**src/rtl/uart_bus_master_if.sv**
```systemverilog
// uart_bus_master_if
//
// Purpose: groups the UART-side byte handshake and the peripheral-bus
// initiator signals of the uart_bus_master debug bridge.
//
// Signals:
//   rx_data, rx_data_fresh       received byte and its single-cycle strobe
//   tx_data, tx_data_valid       byte to transmit and its single-cycle request
//   tx_data_ack                  single-cycle pulse, requested byte finished
//   rdaddress, rden, rdata       bus read port (rdata valid in the rden cycle)
//   wraddress, wdata, wrbyteena,
//   wren                         bus write port
//   busy                         bridge is not idle
//
// Modports:
//   master  the bridge itself
//   slave   the environment (UART core plus bus mux / peripherals)

interface uart_bus_master_if;
    logic [7:0]  rx_data;
    logic        rx_data_fresh;
    logic [7:0]  tx_data;
    logic        tx_data_valid;
    logic        tx_data_ack;
    logic [31:0] rdaddress;
    logic        rden;
    logic [31:0] rdata;
    logic [31:0] wraddress;
    logic [31:0] wdata;
    logic [3:0]  wrbyteena;
    logic        wren;
    logic        busy;

    modport master (
        input  rx_data, rx_data_fresh, tx_data_ack, rdata,
        output tx_data, tx_data_valid, rdaddress, rden,
               wraddress, wdata, wrbyteena, wren, busy
    );

    modport slave (
        output rx_data, rx_data_fresh, tx_data_ack, rdata,
        input  tx_data, tx_data_valid, rdaddress, rden,
               wraddress, wdata, wrbyteena, wren, busy
    );
endinterface

```
**src/rtl/uart_bus_master.sv**
```systemverilog
// uart_bus_master
//
// Purpose: UART debug bridge. Parses command frames from the UART receiver
// and issues single-word read/write transactions on the peripheral bus,
// then returns read data (4 bytes, LSB first) or a single ACK_BYTE through
// the UART transmitter.
//
// Frames:
//   read : 'R' (8'h52), addr[7:0], addr[15:8], addr[23:16], addr[31:24]
//   write: 'W' (8'h57), 4 address bytes LSB first, 4 data bytes LSB first
//
// Ports:
//   clk     block clock
//   resetn  asynchronous active-low reset
//   bus     uart_bus_master_if.master (UART byte handshake + bus initiator)
//
// Parameters:
//   ACK_BYTE        response byte after a completed write
//   TIMEOUT_CYCLES  inter-byte timeout in clk cycles (optional feature only)
//
// Optional feature: define UART_BUS_MASTER_TIMEOUT_EN to abandon a partial
// frame after TIMEOUT_CYCLES cycles without a new byte in ADDR or DATA.
// Without it a partial frame waits indefinitely.

module uart_bus_master #(
    parameter logic [7:0] ACK_BYTE       = 8'h4B,
    parameter int         TIMEOUT_CYCLES = 1000000
) (
    input logic               clk,
    input logic               resetn,
    uart_bus_master_if.master bus
);

    localparam logic [7:0] CMD_READ  = 8'h52;
    localparam logic [7:0] CMD_WRITE = 8'h57;

    if (TIMEOUT_CYCLES < 2) begin : g_bad_timeout
        $error("uart_bus_master: TIMEOUT_CYCLES must be at least 2");
    end

    typedef enum logic [2:0] {
        IDLE,
        ADDR,
        DATA,
        BUS_RD,
        BUS_WR,
        RESP
    } state_t;

    state_t      state, state_n;
    logic [1:0]  cnt, cnt_n;
    logic [31:0] addr, addr_n;
    logic [31:0] data, data_n;
    logic        is_wr, is_wr_n;
    // Set once the current response byte has been requested and we are
    // waiting for its ack; guarantees no second request before the ack.
    logic        tx_wait, tx_wait_n;

    logic        rden_c;
    logic        wren_c;
    logic        tx_valid_c;
    logic [7:0]  tx_data_c;
    logic        byte_done;

`ifdef UART_BUS_MASTER_TIMEOUT_EN
    localparam int TO_W = $clog2(TIMEOUT_CYCLES) + 1;
    localparam logic [TO_W-1:0] TO_LAST = TO_W'(TIMEOUT_CYCLES - 1);

    logic [TO_W-1:0] to_cnt;
    logic            timed_out;

    // Inter-byte timer: runs only while a frame is being collected and
    // restarts on every byte that arrives there.
    always_ff @(posedge clk or negedge resetn) begin
        if (!resetn) begin
            to_cnt <= '0;
        end else if ((state == ADDR) || (state == DATA)) begin
            if (bus.rx_data_fresh) begin
                to_cnt <= '0;
            end else begin
                to_cnt <= to_cnt + 1'b1;
            end
        end else begin
            to_cnt <= '0;
        end
    end

    assign timed_out = ((state == ADDR) || (state == DATA)) &&
                       !bus.rx_data_fresh && (to_cnt == TO_LAST);
`endif

    always_ff @(posedge clk or negedge resetn) begin
        if (!resetn) begin
            state   <= IDLE;
            cnt     <= 2'd0;
            addr    <= 32'd0;
            data    <= 32'd0;
            is_wr   <= 1'b0;
            tx_wait <= 1'b0;
        end else begin
            state   <= state_n;
            cnt     <= cnt_n;
            addr    <= addr_n;
            data    <= data_n;
            is_wr   <= is_wr_n;
            tx_wait <= tx_wait_n;
        end
    end

    always_comb begin
        state_n    = state;
        cnt_n      = cnt;
        addr_n     = addr;
        data_n     = data;
        is_wr_n    = is_wr;
        tx_wait_n  = tx_wait;
        rden_c     = 1'b0;
        wren_c     = 1'b0;
        tx_valid_c = 1'b0;
        tx_data_c  = 8'h00;
        byte_done  = 1'b0;

        case (state)
            IDLE: begin
                if (bus.rx_data_fresh &&
                    ((bus.rx_data == CMD_READ) || (bus.rx_data == CMD_WRITE))) begin
                    is_wr_n = (bus.rx_data == CMD_WRITE);
                    cnt_n   = 2'd0;
                    state_n = ADDR;
                end
            end

            ADDR: begin
                if (bus.rx_data_fresh) begin
                    addr_n[{cnt, 3'b000} +: 8] = bus.rx_data;
                    cnt_n = cnt + 2'd1;
                    if (cnt == 2'd3) begin
                        state_n = is_wr ? DATA : BUS_RD;
                    end
                end
            end

            DATA: begin
                if (bus.rx_data_fresh) begin
                    data_n[{cnt, 3'b000} +: 8] = bus.rx_data;
                    cnt_n = cnt + 2'd1;
                    if (cnt == 2'd3) begin
                        state_n = BUS_WR;
                    end
                end
            end

            BUS_RD: begin
                rden_c    = 1'b1;
                data_n    = bus.rdata;
                cnt_n     = 2'd0;
                tx_wait_n = 1'b0;
                state_n   = RESP;
            end

            BUS_WR: begin
                wren_c    = 1'b1;
                cnt_n     = 2'd0;
                tx_wait_n = 1'b0;
                state_n   = RESP;
            end

            RESP: begin
                tx_data_c = is_wr ? ACK_BYTE : data[{cnt, 3'b000} +: 8];
                // An ack in the same cycle as the request completes the byte.
                if (!tx_wait) begin
                    tx_valid_c = 1'b1;
                    if (bus.tx_data_ack) begin
                        byte_done = 1'b1;
                    end else begin
                        tx_wait_n = 1'b1;
                    end
                end else if (bus.tx_data_ack) begin
                    byte_done = 1'b1;
                    tx_wait_n = 1'b0;
                end

                if (byte_done) begin
                    if (is_wr || (cnt == 2'd3)) begin
                        cnt_n   = 2'd0;
                        state_n = IDLE;
                    end else begin
                        cnt_n = cnt + 2'd1;
                    end
                end
            end

            default: begin
                state_n = IDLE;
                cnt_n   = 2'd0;
            end
        endcase

`ifdef UART_BUS_MASTER_TIMEOUT_EN
        if (timed_out) begin
            state_n = IDLE;
            cnt_n   = 2'd0;
        end
`endif
    end

    // Outputs are decoded from state and cleared registers, so they all drop
    // to zero as soon as resetn is asserted.
    assign bus.rden          = rden_c;
    assign bus.wren          = wren_c;
    assign bus.rdaddress     = addr;
    assign bus.wraddress     = addr;
    assign bus.wdata         = data;
    assign bus.wrbyteena     = wren_c ? 4'hF : 4'h0;
    assign bus.tx_data       = tx_data_c;
    assign bus.tx_data_valid = tx_valid_c;
    assign bus.busy          = (state != IDLE);

endmodule

```
**src/flat_wrapper.sv**
```systemverilog
// flat-port wrapper written by rule: the top's interface ports become plain ports
module uart_bus_master_flat 
#(
    parameter logic [7:0] ACK_BYTE       = 8'h4B,
    parameter int         TIMEOUT_CYCLES = 1000000
)
  (clk, resetn, bus_rx_data, bus_rx_data_fresh, bus_tx_data_ack, bus_rdata, bus_tx_data, bus_tx_data_valid, bus_rdaddress, bus_rden, bus_wraddress, bus_wdata, bus_wrbyteena, bus_wren, bus_busy);
  uart_bus_master_if bus_i ();
  input logic clk;
  input logic resetn;
  input wire logic [$bits(bus_i.rx_data)-1:0] bus_rx_data;
  input wire logic [$bits(bus_i.rx_data_fresh)-1:0] bus_rx_data_fresh;
  input wire logic [$bits(bus_i.tx_data_ack)-1:0] bus_tx_data_ack;
  input wire logic [$bits(bus_i.rdata)-1:0] bus_rdata;
  output wire logic [$bits(bus_i.tx_data)-1:0] bus_tx_data;
  output wire logic [$bits(bus_i.tx_data_valid)-1:0] bus_tx_data_valid;
  output wire logic [$bits(bus_i.rdaddress)-1:0] bus_rdaddress;
  output wire logic [$bits(bus_i.rden)-1:0] bus_rden;
  output wire logic [$bits(bus_i.wraddress)-1:0] bus_wraddress;
  output wire logic [$bits(bus_i.wdata)-1:0] bus_wdata;
  output wire logic [$bits(bus_i.wrbyteena)-1:0] bus_wrbyteena;
  output wire logic [$bits(bus_i.wren)-1:0] bus_wren;
  output wire logic [$bits(bus_i.busy)-1:0] bus_busy;
  assign bus_i.rx_data = bus_rx_data;
  assign bus_i.rx_data_fresh = bus_rx_data_fresh;
  assign bus_i.tx_data_ack = bus_tx_data_ack;
  assign bus_i.rdata = bus_rdata;
  assign bus_tx_data = bus_i.tx_data;
  assign bus_tx_data_valid = bus_i.tx_data_valid;
  assign bus_rdaddress = bus_i.rdaddress;
  assign bus_rden = bus_i.rden;
  assign bus_wraddress = bus_i.wraddress;
  assign bus_wdata = bus_i.wdata;
  assign bus_wrbyteena = bus_i.wrbyteena;
  assign bus_wren = bus_i.wren;
  assign bus_busy = bus_i.busy;
  uart_bus_master #(.ACK_BYTE(ACK_BYTE), .TIMEOUT_CYCLES(TIMEOUT_CYCLES)) u_core (.clk(clk), .resetn(resetn), .bus(bus_i));
endmodule
```
**config.mk**
```make
export PLATFORM = ihp-sg13g2
export DESIGN_NAME = uart_bus_master_flat
export DESIGN_NICKNAME = d
export VERILOG_FILES = /design/src/rtl/uart_bus_master_if.sv /design/src/rtl/uart_bus_master.sv /design/src/flat_wrapper.sv
export SDC_FILE = /design/constraint.sdc
export NUM_CORES = 1
export LEC_CHECK = 0
export BUFFER_PORTS_ARGS = -buffer_cell sg13g2_buf_1
export CAP_MARGIN = 20
export CELL_PAD_IN_SITES_DETAIL_PLACEMENT = 1
export CELL_PAD_IN_SITES_GLOBAL_PLACEMENT = 2
export CORE_MARGIN = 22
export CORE_UTILIZATION = 34
export CTS_CLUSTER_DIAMETER = 50
export DETAILED_ROUTE_END_ITERATION = 7
export HOLD_SLACK_MARGIN = 0.08
export PLACE_DENSITY = 0.94
export SYNTH_ARGS = -nofsm -noshare
export SYNTH_HDL_FRONTEND = slang
export SYNTH_SLANG_ARGS = --single-unit
```
**constraint.sdc**
```tcl
create_clock -name clk -period 1.3 [get_ports clk]
set_input_delay 0.195 -clock clk [delete_from_list [all_inputs] [get_ports clk]]
set_output_delay 0.195 -clock clk [all_outputs]
set_load 0.005 [all_outputs]
```
* Yosys cells after proc, flatten, opt, wreduce, memory -nomap -nowiden
Index checks and enable logic that the tools add are counted.
** Operators by class
- Multiply operators :: 0
- Reduce and logical (&&, ||, !) cells :: 14
- Divide/modulo/power cells :: 0
- Add/subtract/negate cells :: 2
- Equal/unequal tests :: 16
- Muxes and demuxes :: 29
- Magnitude comparators :: 0
- Shifts and indexed selects :: 3
- Bitwise logic cells :: 0
** Operators with widths (number)
- $bwmux 32 :: 2
- $pmux 32 s2 :: 1
- $mux 32 :: 1
- $shift 8x7->32 const A :: 1
- $shiftx 32x6->8 :: 1
- $shiftx 8x7->32 :: 1
- $mux 3 :: 7
- $eq 8x7->1 const B :: 2
- $mux 8 :: 2
- $pmux 3 s5 :: 1
- $ne 2x1->1 const B :: 6
- $mux 1 :: 8
- $mux 2 :: 4
- $neg 5->7 :: 1
- $reduce_and 7->1 :: 1
- $eq 3x2->1 const B :: 2
- $eq 3x3->1 const B :: 2
- $pmux 2 s3 :: 1
- $reduce_and 2->1 :: 3
- $mux 4 :: 1
- $ne 2x2->1 const B :: 2
- $reduce_bool 2->1 :: 2
- $reduce_or 2->1 :: 2
- $eq 3x1->1 const B :: 1
- 8 further kinds :: 9
** Storage, ports and cells
- Logic and storage cells :: 70
- Bits in registers :: 71
- Latch bits :: 0
- Memories kept :: 0
- Bits of input ports :: 44
- Output and inout bits :: 112
- Bits in read-only memories :: 0
- Bits in writable memories :: 0

* Depth between registers and ports, before layout
Gate-level depths: netlist (run 1).
- Word-level depth :: 5
- Mapped depth :: 6
- Gate-level depth less buffers :: 4

* Worst setup path before layout (run 1)
No wires, ideal clock.
- Path kind :: register to register
- Start :: register u_core.state[2]
- End :: register u_core.data[16], in the netlist u_core.bus.wdata[16]
- Cell stages (with the launch flop) :: 5
- Arrival time :: 1.018 ns
- Path buffers :: 0
- Period minus slack after synthesis :: 1.140 ns
- Slack :: 0.160 ns
- Setup time :: 0.122 ns
- Data required time :: 1.178 ns
- Cells stage by stage :: dfrbpq_1 > nand3b_1 > nor3_2 > mux2_1 > mux2_1
** On the way
- Longest elaborated chain between the ends :: 3
- Elaborated cells between the ends (all ways) :: 6
- Those cells by class :: 3 x eq/ne; 1 x mux; 2 x reduce/logical
** RTL lines
- start, declared :: RTL line uart_bus_master.sv:50 : state_t state, state_n;
- start signal, assigned :: RTL line uart_bus_master.sv:101 : state <= state_n;
- $eq 3x2->1 :: RTL line uart_bus_master.sv:123 : case (state)
- $ne 2x2->1 (no source line) or $reduce_bool 2->1 (tied branches)
- $reduce_and 2->1 (no source line)
- end signal, assigned :: RTL line uart_bus_master.sv:104 : data <= data_n;
- end, declared :: RTL line uart_bus_master.sv:53 : logic [31:0] data, data_n;
Several ways; a longest one is shown, not always the timed one.
A chain may end at the register's enable or synchronous reset.

* Worst setup path after layout (run 1)
- Start :: register u_core.cnt[0]
- End :: output port bus_tx_data[0]
** On the way
- Longest elaborated chain between the ends :: 3
** RTL lines
- start, declared :: RTL line uart_bus_master.sv:51 : logic [1:0] cnt, cnt_n;
- start signal, assigned :: RTL line uart_bus_master.sv:102 : cnt <= cnt_n;
- $shiftx 32x6->8 :: RTL line uart_bus_master.sv:169 : tx_data_c = is_wr ? ACK_BYTE : data[{cnt, 3'b000} +: 8];
- $mux 8 :: RTL line uart_bus_master.sv:169
- $mux 8 :: RTL line uart_bus_master.sv:123
- end, declared :: RTL line flat_wrapper.sv:15 : output wire logic [$bits(bus_i.tx_data)-1:0] bus_tx_data;
No other way between the ends.

==> results.py, run 1 <==
metrics = {
    "power": {
        "leakagePower_nw": 690,
        "power_density_nw_per_um2": 1220,
        "total_power_w": 0.0111,
        "ir_drop_mv": 8.89,
    },
    "timing": {
        "drv_fanout": 1,
        "hold_ws_ps": 94.3,
        "fin_crit_ps": 1290,
        "fin_skew_ps": 4.28,
        "fin_crit_sh_pct": 99.5,
        "max-slew-margin-rel_pct": 89.9,
        "rsz0062_at_grt": "true",
        "hold_viol": 0,
        "setup_tns_ps": 0,
        "setup_viol": 0,
        "fmax_ghz": 0.773,
        "finalMaxSlewViolations": 0,
        "tightest_slew_ps": 254,
    },
    "layout": {
        "finalNonFillerCells": 511,
        "final_layout_size_suffix_gt1_share_pct": 12.5,
        "multi_input_area_um2": 2870,
        "synthToLayoutAreaGrowth_pct": 33.1,
        "regArea_um2": 3490,
        "final.fill_count": 1306,
        "final_util_pct": 45.9,
        "antenna_cells": 0,
        "final_net_count": 548,
    },
    "drt": {
        "wl_metal2_mm": 9.95,
        "drtIter0Drc": 141,
        "wl_metal4_um": 500,
        "viasPerCell": 5.97,
        "drtPass1Iterations": 4,
        "detail-route-antenna-nets": 0,
        "vias": 3051,
        "drt_wl_total_mm": 19.4,
        "drcViolationCount": 0,
        "metal3_wirelength_mm": 8.94,
        "post_drt_wl_per_cell_um": 38.0,
    },
    "job": {
        "drv_cap": 0,
    },
    "placement": {
        "hpwlAfterDp_mm": 15.2,
        "place_congestion": 0.583,
        "placedCellCount": 468,
        "port_buffers": 155,
    },
    "worst_setup_path": {
        "crit_fanout": 8,
        "worstSetupEndpointType": "output pin",
        "ff2ff_setup_slack_ps": 80,
        "crit_required_ps": 1110,
        "worstPathArrival_ps": 1100,
        "reg2reg_to": "u_core.bus.wdata[20]",
        "crit_type": "register to output pin",
        "worstSetupStartpointType": "register",
        "r2r_start": "u_core.state[2]",
        "reg2reg_depth": 7,
    },
    "floorplanning": {
        "dieArea_um2": 34400,
        "die_x_um": 185,
        "die_h_um": 185,
        "taps": 0,
        "start_util_pct": 34.5,
        "core-area_um2": 19700,
        "ios": 156,
        "rows": 37,
    },
    "logic_synthesis": {
        "yosysSeqAreaShare_pct": 51.1,
        "synth_seq_cells": 71,
        "synth_area_leaders": "dfrbpq_1, mux2_1, mux4_1",
        "syn_inst": 320,
        "syn-num-nets": 364,
        "netlist_area_um2": 6800,
        "synth_cell_type_count": 30,
        "yosysWarnings": 1,
        "netlist.area_leader.share_pct": 51.1,
        "yosysTopAreaCell": "dfrbpq_1",
        "synth.avg_cell_area_um2": 21.3,
    },
    "global_route": {
        "grt_pass1_wl_mm": 28.0,
        "grt-ovfl-total": 0,
        "first_global_vias": 3311,
        "track_usage_pct": 7.61,
        "grt_antenna_before_repair": 0,
        "grt_max_degree": 17,
    },
    "hold_path": {
        "min_path_cells": 2,
        "hold_end": "u_core.bus.wdata[5]",
        "worstHoldPathType": "input pin to register",
        "min-delay-start": "bus_rdata[5]",
    },
    "clocking": {
        "clkLatencyLatePin_ps": 290,
        "htree_levels": 4,
        "numCtsBuffers": 17,
        "clockBufferDepth": 2,
        "cts_root_buffer": "buf_8",
        "tritoncts": "done",
        "clock-sinks": 71,
        "path_clk_slew_ps": 30,
    },
    "run_status": {
        "violations": "fanout limit",
        "status": "finished with violations",
    },
}
-- cell usage after synthesis (all sizes together) --
master	number
o21ai	8
or2	1
dfrbpq	71
and2	7
nor4	3
nand2b	2
nand3b	5
nand2	11
or3	1
mux2	97
or4	2
a21oi	5
a221oi	1
buf	56
nor3	4
mux4	8
xor2	1
a22oi	2
nor2b	5
nor2	17
a21o	3
and3	1
inv	7
nand3	2
-- cells by family after synthesis --
group	synth area share (%)
DFF	51.1
buffers and inverters	7.04
xor gates and xnor gates	0.213
AOI/OAI and AO/OA	2.83
and+or+nand+nor	8.43
muxes	30.4
-- through the flow --
stage          worst slack, ps  area [um2]
2_1_floorplan              160        6800
3_3_place_gp              50.4        7920
3_5_place_dp              25.2        7920
4_1_cts                  -27.0        8830
5_1_grt                  -35.4        9050
6_report                  6.18        9050
-- repair_timing --
item,in CTS,in global routing
pin swaps,2,2
hold buffers,3,4
endpoints found under the hold margin,3,4
setup buffers,2,8
endpoints found under the setup margin,10,24
resized for setup,15,18
-- power by group --
| part | switching [W] | internal [W] |
|---|---|---|
| Clock | 0.000776 | 0.00186 |
| Combinational | 0.00142 | 0.00198 |
| Sequential | 0.000608 | 0.00444 |
| Total | 0.00280 | 0.00827 |
-- worst max-delay path, stage by stage (launching register included) --
cell,delay [ps]
dfrbpq_2,250
buf_8,120
mux4_1,240
nor2_2,70
nor2_2,40
buf_2,80
-- worst max path at each step --
stage	end	start	depth (start not counted)
6_report	bus_tx_data[0]	u_core.cnt[0]	5
5_1_grt	bus_tx_data[0]	u_core.cnt[0]	5
4_1_cts	bus_tx_data[0]	u_core.cnt[0]	5
3_5_place_dp	u_core.cnt[1]	u_core.state[2]	6
3_3_place_gp	u_core.cnt[1]	u_core.state[2]	6
2_1_floorplan	u_core.bus.wdata[16]	u_core.state[2]	4
-- layer usage --
| metal | up-vias | part of all wire [%] | track usage [%] |
|---|---|---|---|
| Metal4 | 0 | 2.6 | 0 |
| Metal5 | - | 0 | 0 |
| Metal3 | 56 | 46 | 12.3 |
| Metal1 | 1522 | - | - |
| Metal2 | 1473 | 51 | 18.9 |
-- layout by cell type (no fill, tap or decap), types with 2 or more instances in the layout --
cell           instances
buf_1                183
mux2_1                97
dfrbpq_1              67
buf_2                 20
inv_1                 16
buf_16                16
nor2_1                12
buf_8                  9
mux4_1                 8
nand2_1                8
o21ai_1                8
and2_1                 7
dlygate4sd3_1          7
nand3b_1               5
nor2_2                 5
a21oi_1                5
nor2b_1                4
dfrbpq_2               4
nand2_2                3
a21o_1                 3
buf_4                  3
nor3_2                 2
a22oi_1                2
nand2b_1               2
or4_1                  2
nor3_1                 2
nor4_1                 2
nand3_1                2
-- sequential cells by signal, summed over array words and instances, names as in the netlist --
register	flops
u_core.bus.rdaddress	32
u_core.bus.wdata	32
u_core.state	3
u_core.cnt	2
u_core.is_wr	1
u_core.tx_wait	1
-- layout make-up --
cell class / count / share of cell area, %
sequential: 71 / 38.5
multi-input combinational: 186 / 31.7
timing repair buffer: 221 / 20.5
clock buffer: 17 / 8.28
clock inverter: 9 / 0.541
inverter: 7 / 0.421
Note: power is estimated with default switching activity, not from simulation.
==> run 2, diff against run 1 <==
--- a/config.mk
+++ b/config.mk
@@ -10,11 +10,10 @@
 export CELL_PAD_IN_SITES_DETAIL_PLACEMENT = 1
 export CELL_PAD_IN_SITES_GLOBAL_PLACEMENT = 2
 export CORE_MARGIN = 22
-export CORE_UTILIZATION = 34
+export CORE_UTILIZATION = 30
 export CTS_CLUSTER_DIAMETER = 50
 export DETAILED_ROUTE_END_ITERATION = 7
-export HOLD_SLACK_MARGIN = 0.08
-export PLACE_DENSITY = 0.94
+export PLACE_DENSITY = 0.88
 export SYNTH_ARGS = -nofsm -noshare
 export SYNTH_HDL_FRONTEND = slang
 export SYNTH_SLANG_ARGS = --single-unit
==> constraint.sdc (replaced) <==
create_clock -name clk -period 1.15 [get_ports clk]
set_input_delay 0.1725 -clock clk [delete_from_list [all_inputs] [get_ports clk]]
set_output_delay 0.1725 -clock clk [all_outputs]
set_load 0.005 [all_outputs]
==> run 2 against run 1 <==
Compared with the run above:
- the run ends with fanout limit, setup timing unresolved
- first-iteration DRC count grew 9.9%
- wire length up 3.1%
- critical path type unchanged
- largest cell class unchanged
- combinational power rose by 26%
==> results.py, run 2 (synthesis results as in run 1) <==
metrics = {
    "worst_setup_path": {
        "worstPathArrival_ps": 1070,
        "path_common_cell": "buf_2",
        "worstSetupEndpointType": "output pin",
        "crit_fanout": 3,
        "crit_type": "register to output pin",
        "slowest_stage": "dfrbpq_2",
        "cp_cell_sequence": "buf_8 -> nand3b_1 -> buf_4 -> nor2_2 -> buf_2 -> and2_1 -> buf_2",
        "crit_required_ps": 980,
        "cpPeakStageDelay_ps": 190,
        "worstSetupStartpointType": "register",
    },
    "timing": {
        "fin_crit_ps": 1250,
        "finalWorstSetupSlack_ps": -95.9,
        "drv_fanout": 1,
        "fmax_ghz": 0.803,
        "setup_viol": 48,
        "hold_viol": 0,
        "fin_crit_sh_pct": 108,
        "finalMaxSlewViolations": 0,
        "rsz0062_at_grt": "true",
        "max-slew-margin-rel_pct": 88.2,
        "fin_skew_ps": 12.3,
        "tightest_slew_ps": 295,
    },
    "layout": {
        "synthToLayoutAreaGrowth_pct": 39.2,
        "antenna_cells": 0,
        "final_net_count": 567,
        "layout_common_cells": "buf_1, mux2_1, dfrbpq_1, buf_8, buf_2",
        "final_area_um2": 9470,
        "final_layout_size_suffix_gt1_share_pct": 17.7,
        "final_util_pct": 42.7,
        "layout_commonest_cell": "buf_1",
    },
    "power": {
        "leakagePower_nw": 820,
        "power_density_nw_per_um2": 1370,
        "ir_drop_mv": 14.2,
    },
    "hold_path": {
        "worstHoldPathType": "input pin to register",
    },
    "floorplanning": {
        "die_x_um": 195,
        "core-area_um2": 22100,
        "start_util_pct": 30.7,
        "ios": 156,
        "die_h_um": 195,
        "rows": 39,
        "taps": 0,
        "dieArea_um2": 37900,
    },
    "global_route": {
        "grt-ovfl-total": 0,
        "track_usage_pct": 6.89,
        "grt_max_degree": 17,
        "grt_antenna_before_repair": 0,
        "first_global_vias": 3377,
        "grt_pass1_wl_mm": 28.6,
    },
    "placement": {
        "placed_area_um2": 8160,
        "port_buffers": 155,
        "hpwlAfterDp_mm": 15.9,
        "place_congestion": 0.612,
    },
    "drt": {
        "detail-route-antenna-nets": 0,
        "drt_wl_total_mm": 20.0,
        "viasPerCell": 5.92,
        "drcViolationCount": 0,
        "drtIter0Drc": 155,
        "vias": 3139,
        "drtPass1Iterations": 4,
        "post_drt_wl_per_cell_um": 37.7,
    },
    "clocking": {
        "cts_root_buffer": "buf_8",
        "path_clk_slew_ps": 30,
        "numCtsBuffers": 17,
        "clkLatencyLatePin_ps": 300,
        "tritoncts": "done",
        "hold_buffers": 0,
        "clockBufferDepth": 2,
        "htree_levels": 4,
        "clock-sinks": 71,
    },
    "run_status": {
        "violations": "fanout limit, setup timing",
        "status": "finished with violations",
    },
    "job": {
        "drv_cap": 0,
    },
}
-- run 2: layer usage --
layer | vias up | routed length, um | global-route usage [%]
Metal2 | 1512 | 10300 | 16.8
Metal4 | 0 | 472 | 0.186
Metal3 | 55 | 9210 | 11.3
Metal1 | 1572 | - | -
Metal5 | - | 0 | 0
-- run 2: what timing repair did --
| item | 4_1_cts | 5_1_grt |
|---|---|---|
| resized for setup | 39 | 18 |
| pin swaps | 6 | 4 |
| hold endpoints to repair | 0 | 0 |
| setup buffers | 12 | 12 |
| setup endpoints to repair | 63 | 70 |
-- run 2: critical path: cells and delay by family, from the launching register on --
kind	cells	cell delay, ps
DFF	1	190
and+or+nand+nor	3	240
buffers and inverters	4	350
-- run 2: final timing paths --
check	from	to	slack, ps	cells after the start
hold reg to reg	u_core.tx_wait	u_core.tx_wait	320	2
min in group asynchronous	resetn	u_core.bus.wdata[0]	250	1
setup reg to reg	u_core.state[2]	u_core.bus.wdata[31]	-70	9
setup / recovery	u_core.state[2]	bus_tx_data[7]	-100	7
hold / removal	bus_rdata[16]	u_core.bus.wdata[16]	70	2
max in group asynchronous	resetn	u_core.bus.wdata[20]	600	3
-- run 2: final cells by class --
class,instances,area [um2]
flip-flops and latches,71,3490
inverters,7,43.5
clock inverters,9,49.0
repair buffers,240,2230
clock buffers,17,749
fillers,1485,12700
multi-input cells,186,2910
-- run 2: metrics by stage --
step / std cells / power [W] / TNS (ps) / worst slack, ps / hold WS (ps)
floorplan: 320 / 0.00785 / 0 / 10.1 / 270
global placement: 482 / 0.00937 / -1460 / -149 / 291
detailed placement: 482 / 0.00955 / -1600 / -163 / 294
CTS: 520 / 0.0129 / -1910 / -109 / 58.6
global route: 530 / 0.0135 / -6290 / -181 / 48.5
finish: 530 / 0.0129 / -1980 / -95.9 / 70.3
-- run 2: where the power goes --
part | total, W | switching (W) | internal (W)
registers | 0.00565 | 0.000635 | 0.00502
logic | 0.00428 | 0.00174 | 0.00254
clock network | 0.00301 | 0.000903 | 0.00210
==> run 3, diff against run 2 <==
==> constraint.sdc (replaced) <==
create_clock -name clk -period 1 [get_ports clk]
set_input_delay 0.15 -clock clk [delete_from_list [all_inputs] [get_ports clk]]
set_output_delay 0.15 -clock clk [all_outputs]
set_load 0.005 [all_outputs]
==> run 3 against run 2 <==
Compared with the run above:
- the run still ends with fanout limit, setup timing unresolved
- hold slack worse by 25 ps
- wire length down 2.5%
- clock power up 13%
- clock skew down 6.5 ps
- worst setup slack worse by 160 ps
- critical path type unchanged
- largest power group unchanged
==> results.py, run 3 (synthesis results as in run 1) <==
metrics = {
    "placement": {
        "place_congestion": 0.605,
        "port_buffers": 155,
        "hpwlAfterDp_mm": 15.7,
        "placed_area_um2": 8430,
        "dpl_worst_slack_ps": -178,
    },
    "run_status": {
        "status": "finished with violations",
        "violations": "fanout limit, setup timing",
    },
    "worst_setup_path": {
        "crit_fanout": 3,
        "crit_required_ps": 850,
        "worstPathArrival_ps": 1110,
        "reg2reg_depth": 9,
        "worstSetupStartpointType": "register",
        "worstSetupEndpointType": "output pin",
        "ff2ff_setup_slack_ps": -220,
        "crit_type": "register to output pin",
    },
    "drt": {
        "viasPerCell": 5.75,
        "detail-route-antenna-nets": 0,
        "wl_metal4_um": 183,
        "post_drt_wl_per_cell_um": 35.8,
        "drcViolationCount": 0,
        "metal3_wirelength_mm": 9.40,
        "drtIter0Drc": 131,
        "drt_wl_total_mm": 19.5,
        "wl_metal2_mm": 9.91,
        "vias": 3133,
        "drtPass1Iterations": 4,
    },
    "clocking": {
        "clockBufferDepth": 2,
        "tritoncts": "done",
        "clock-sinks": 71,
        "cts_root_buffer": "buf_8",
        "clkLatencyLatePin_ps": 290,
        "numCtsBuffers": 17,
        "htree_levels": 4,
        "hold_buffers": 0,
        "path_clk_slew_ps": 30,
    },
    "floorplanning": {
        "dieArea_um2": 37900,
        "ios": 156,
        "start_util_pct": 30.7,
        "taps": 0,
        "core-area_um2": 22100,
        "rows": 39,
        "die_x_um": 195,
        "die_h_um": 195,
    },
    "timing": {
        "hold_ws_ps": 45.7,
        "finalWorstSetupSlack_ps": -257,
        "drv_fanout": 1,
        "fmax_ghz": 0.795,
        "fin_crit_ps": 1260,
        "setup_viol": 87,
        "tightest_slew_ps": 242,
        "max-slew-margin-rel_pct": 90.3,
        "finalMaxSlewViolations": 0,
        "fin_skew_ps": 5.82,
        "rsz0062_at_grt": "true",
        "hold_viol": 0,
        "fin_crit_sh_pct": 126,
    },
    "global_route": {
        "track_usage_pct": 6.91,
        "grt_antenna_before_repair": 0,
        "grt_pass1_wl_mm": 28.9,
        "grt_max_degree": 17,
        "grt-ovfl-total": 0,
        "first_global_vias": 3468,
    },
    "layout": {
        "layout_common_cells": "buf_1, mux2_1, dfrbpq_1, buf_8, buf_2",
        "final_util_pct": 43.5,
        "final_layout_size_suffix_gt1_share_pct": 19.4,
        "final_area_um2": 9630,
        "layout_commonest_cell": "buf_1",
        "antenna_cells": 0,
        "synthToLayoutAreaGrowth_pct": 41.6,
        "final_net_count": 582,
    },
    "power": {
        "ir_drop_mv": 17.8,
        "total_power_w": 0.0149,
        "power_density_nw_per_um2": 1550,
        "leakagePower_nw": 810,
    },
    "job": {
        "drv_cap": 0,
    },
    "hold_path": {
        "min_path_cells": 2,
        "worstHoldPathType": "input pin to register",
    },
}
[run 3: cell count changes in the layout (fill, tap and decap cells not counted), sizes merged]
cell,delta
buf,+15
[run 3: through the flow]
stage	cells	setup TNS [ps]
global placement	501	-6700
detailed placement	502	-8780
CTS	542	-12280
finish	545	-12880
global route	545	-18870
floorplan	320	-1220
[run 3: worst paths after layout]
path | from | end
worst max-delay path | u_core.state[1] | bus_tx_data[7]
worst min-delay path | bus_rdata[27] | u_core.bus.wdata[27]
worst max register to register | u_core.state[1] | u_core.is_wr
worst min register to register | u_core.tx_wait | u_core.tx_wait
max in group asynchronous | resetn | u_core.bus.wdata[5]
min in group asynchronous | resetn | u_core.bus.wdata[24]
[run 3: final cells by class]
cell class / count / area (um2)
clock buffer: 17 / 749
clock inverter: 9 / 49.0
fill: 1493 / 12500
inverter: 7 / 38.1
multi-input combinational: 186 / 2920
sequential: 71 / 3490
timing repair buffer: 255 / 2380
[run 3: where the power goes]
group	switching, W	total, W	internal (W)
Clock	0.000995	0.00341	0.00242
Combinational	0.00201	0.00504	0.00303
Sequential	0.000721	0.00649	0.00577
[run 3: what timing repair did]
| item | 4_1_cts | 5_1_grt |
|---|---|---|
| hold endpoints to repair | 0 | 0 |
| setup buffers | 17 | 3 |
| setup endpoints to repair | 79 | 87 |
| pin swaps | 23 | 8 |
| resized for setup | 47 | 12 |
[run 3: critical path, stage by stage, from the launching register on]
cell and delay [ps]:
dfrbpq_2 190, buf_8 80, nand3b_1 140, nor2_2 130, buf_8 110, and2_1 90, buf_2 80
[run 3: per-layer routing]
layer / track usage (%) / vias up / part of all wire [%]
Metal5: 0 / - / 0
Metal4: 0 / 0 / 0.94
Metal3: 11.8 / 35 / 48
Metal2: 16.3 / 1492 / 51
Metal1: - / 1606 / -
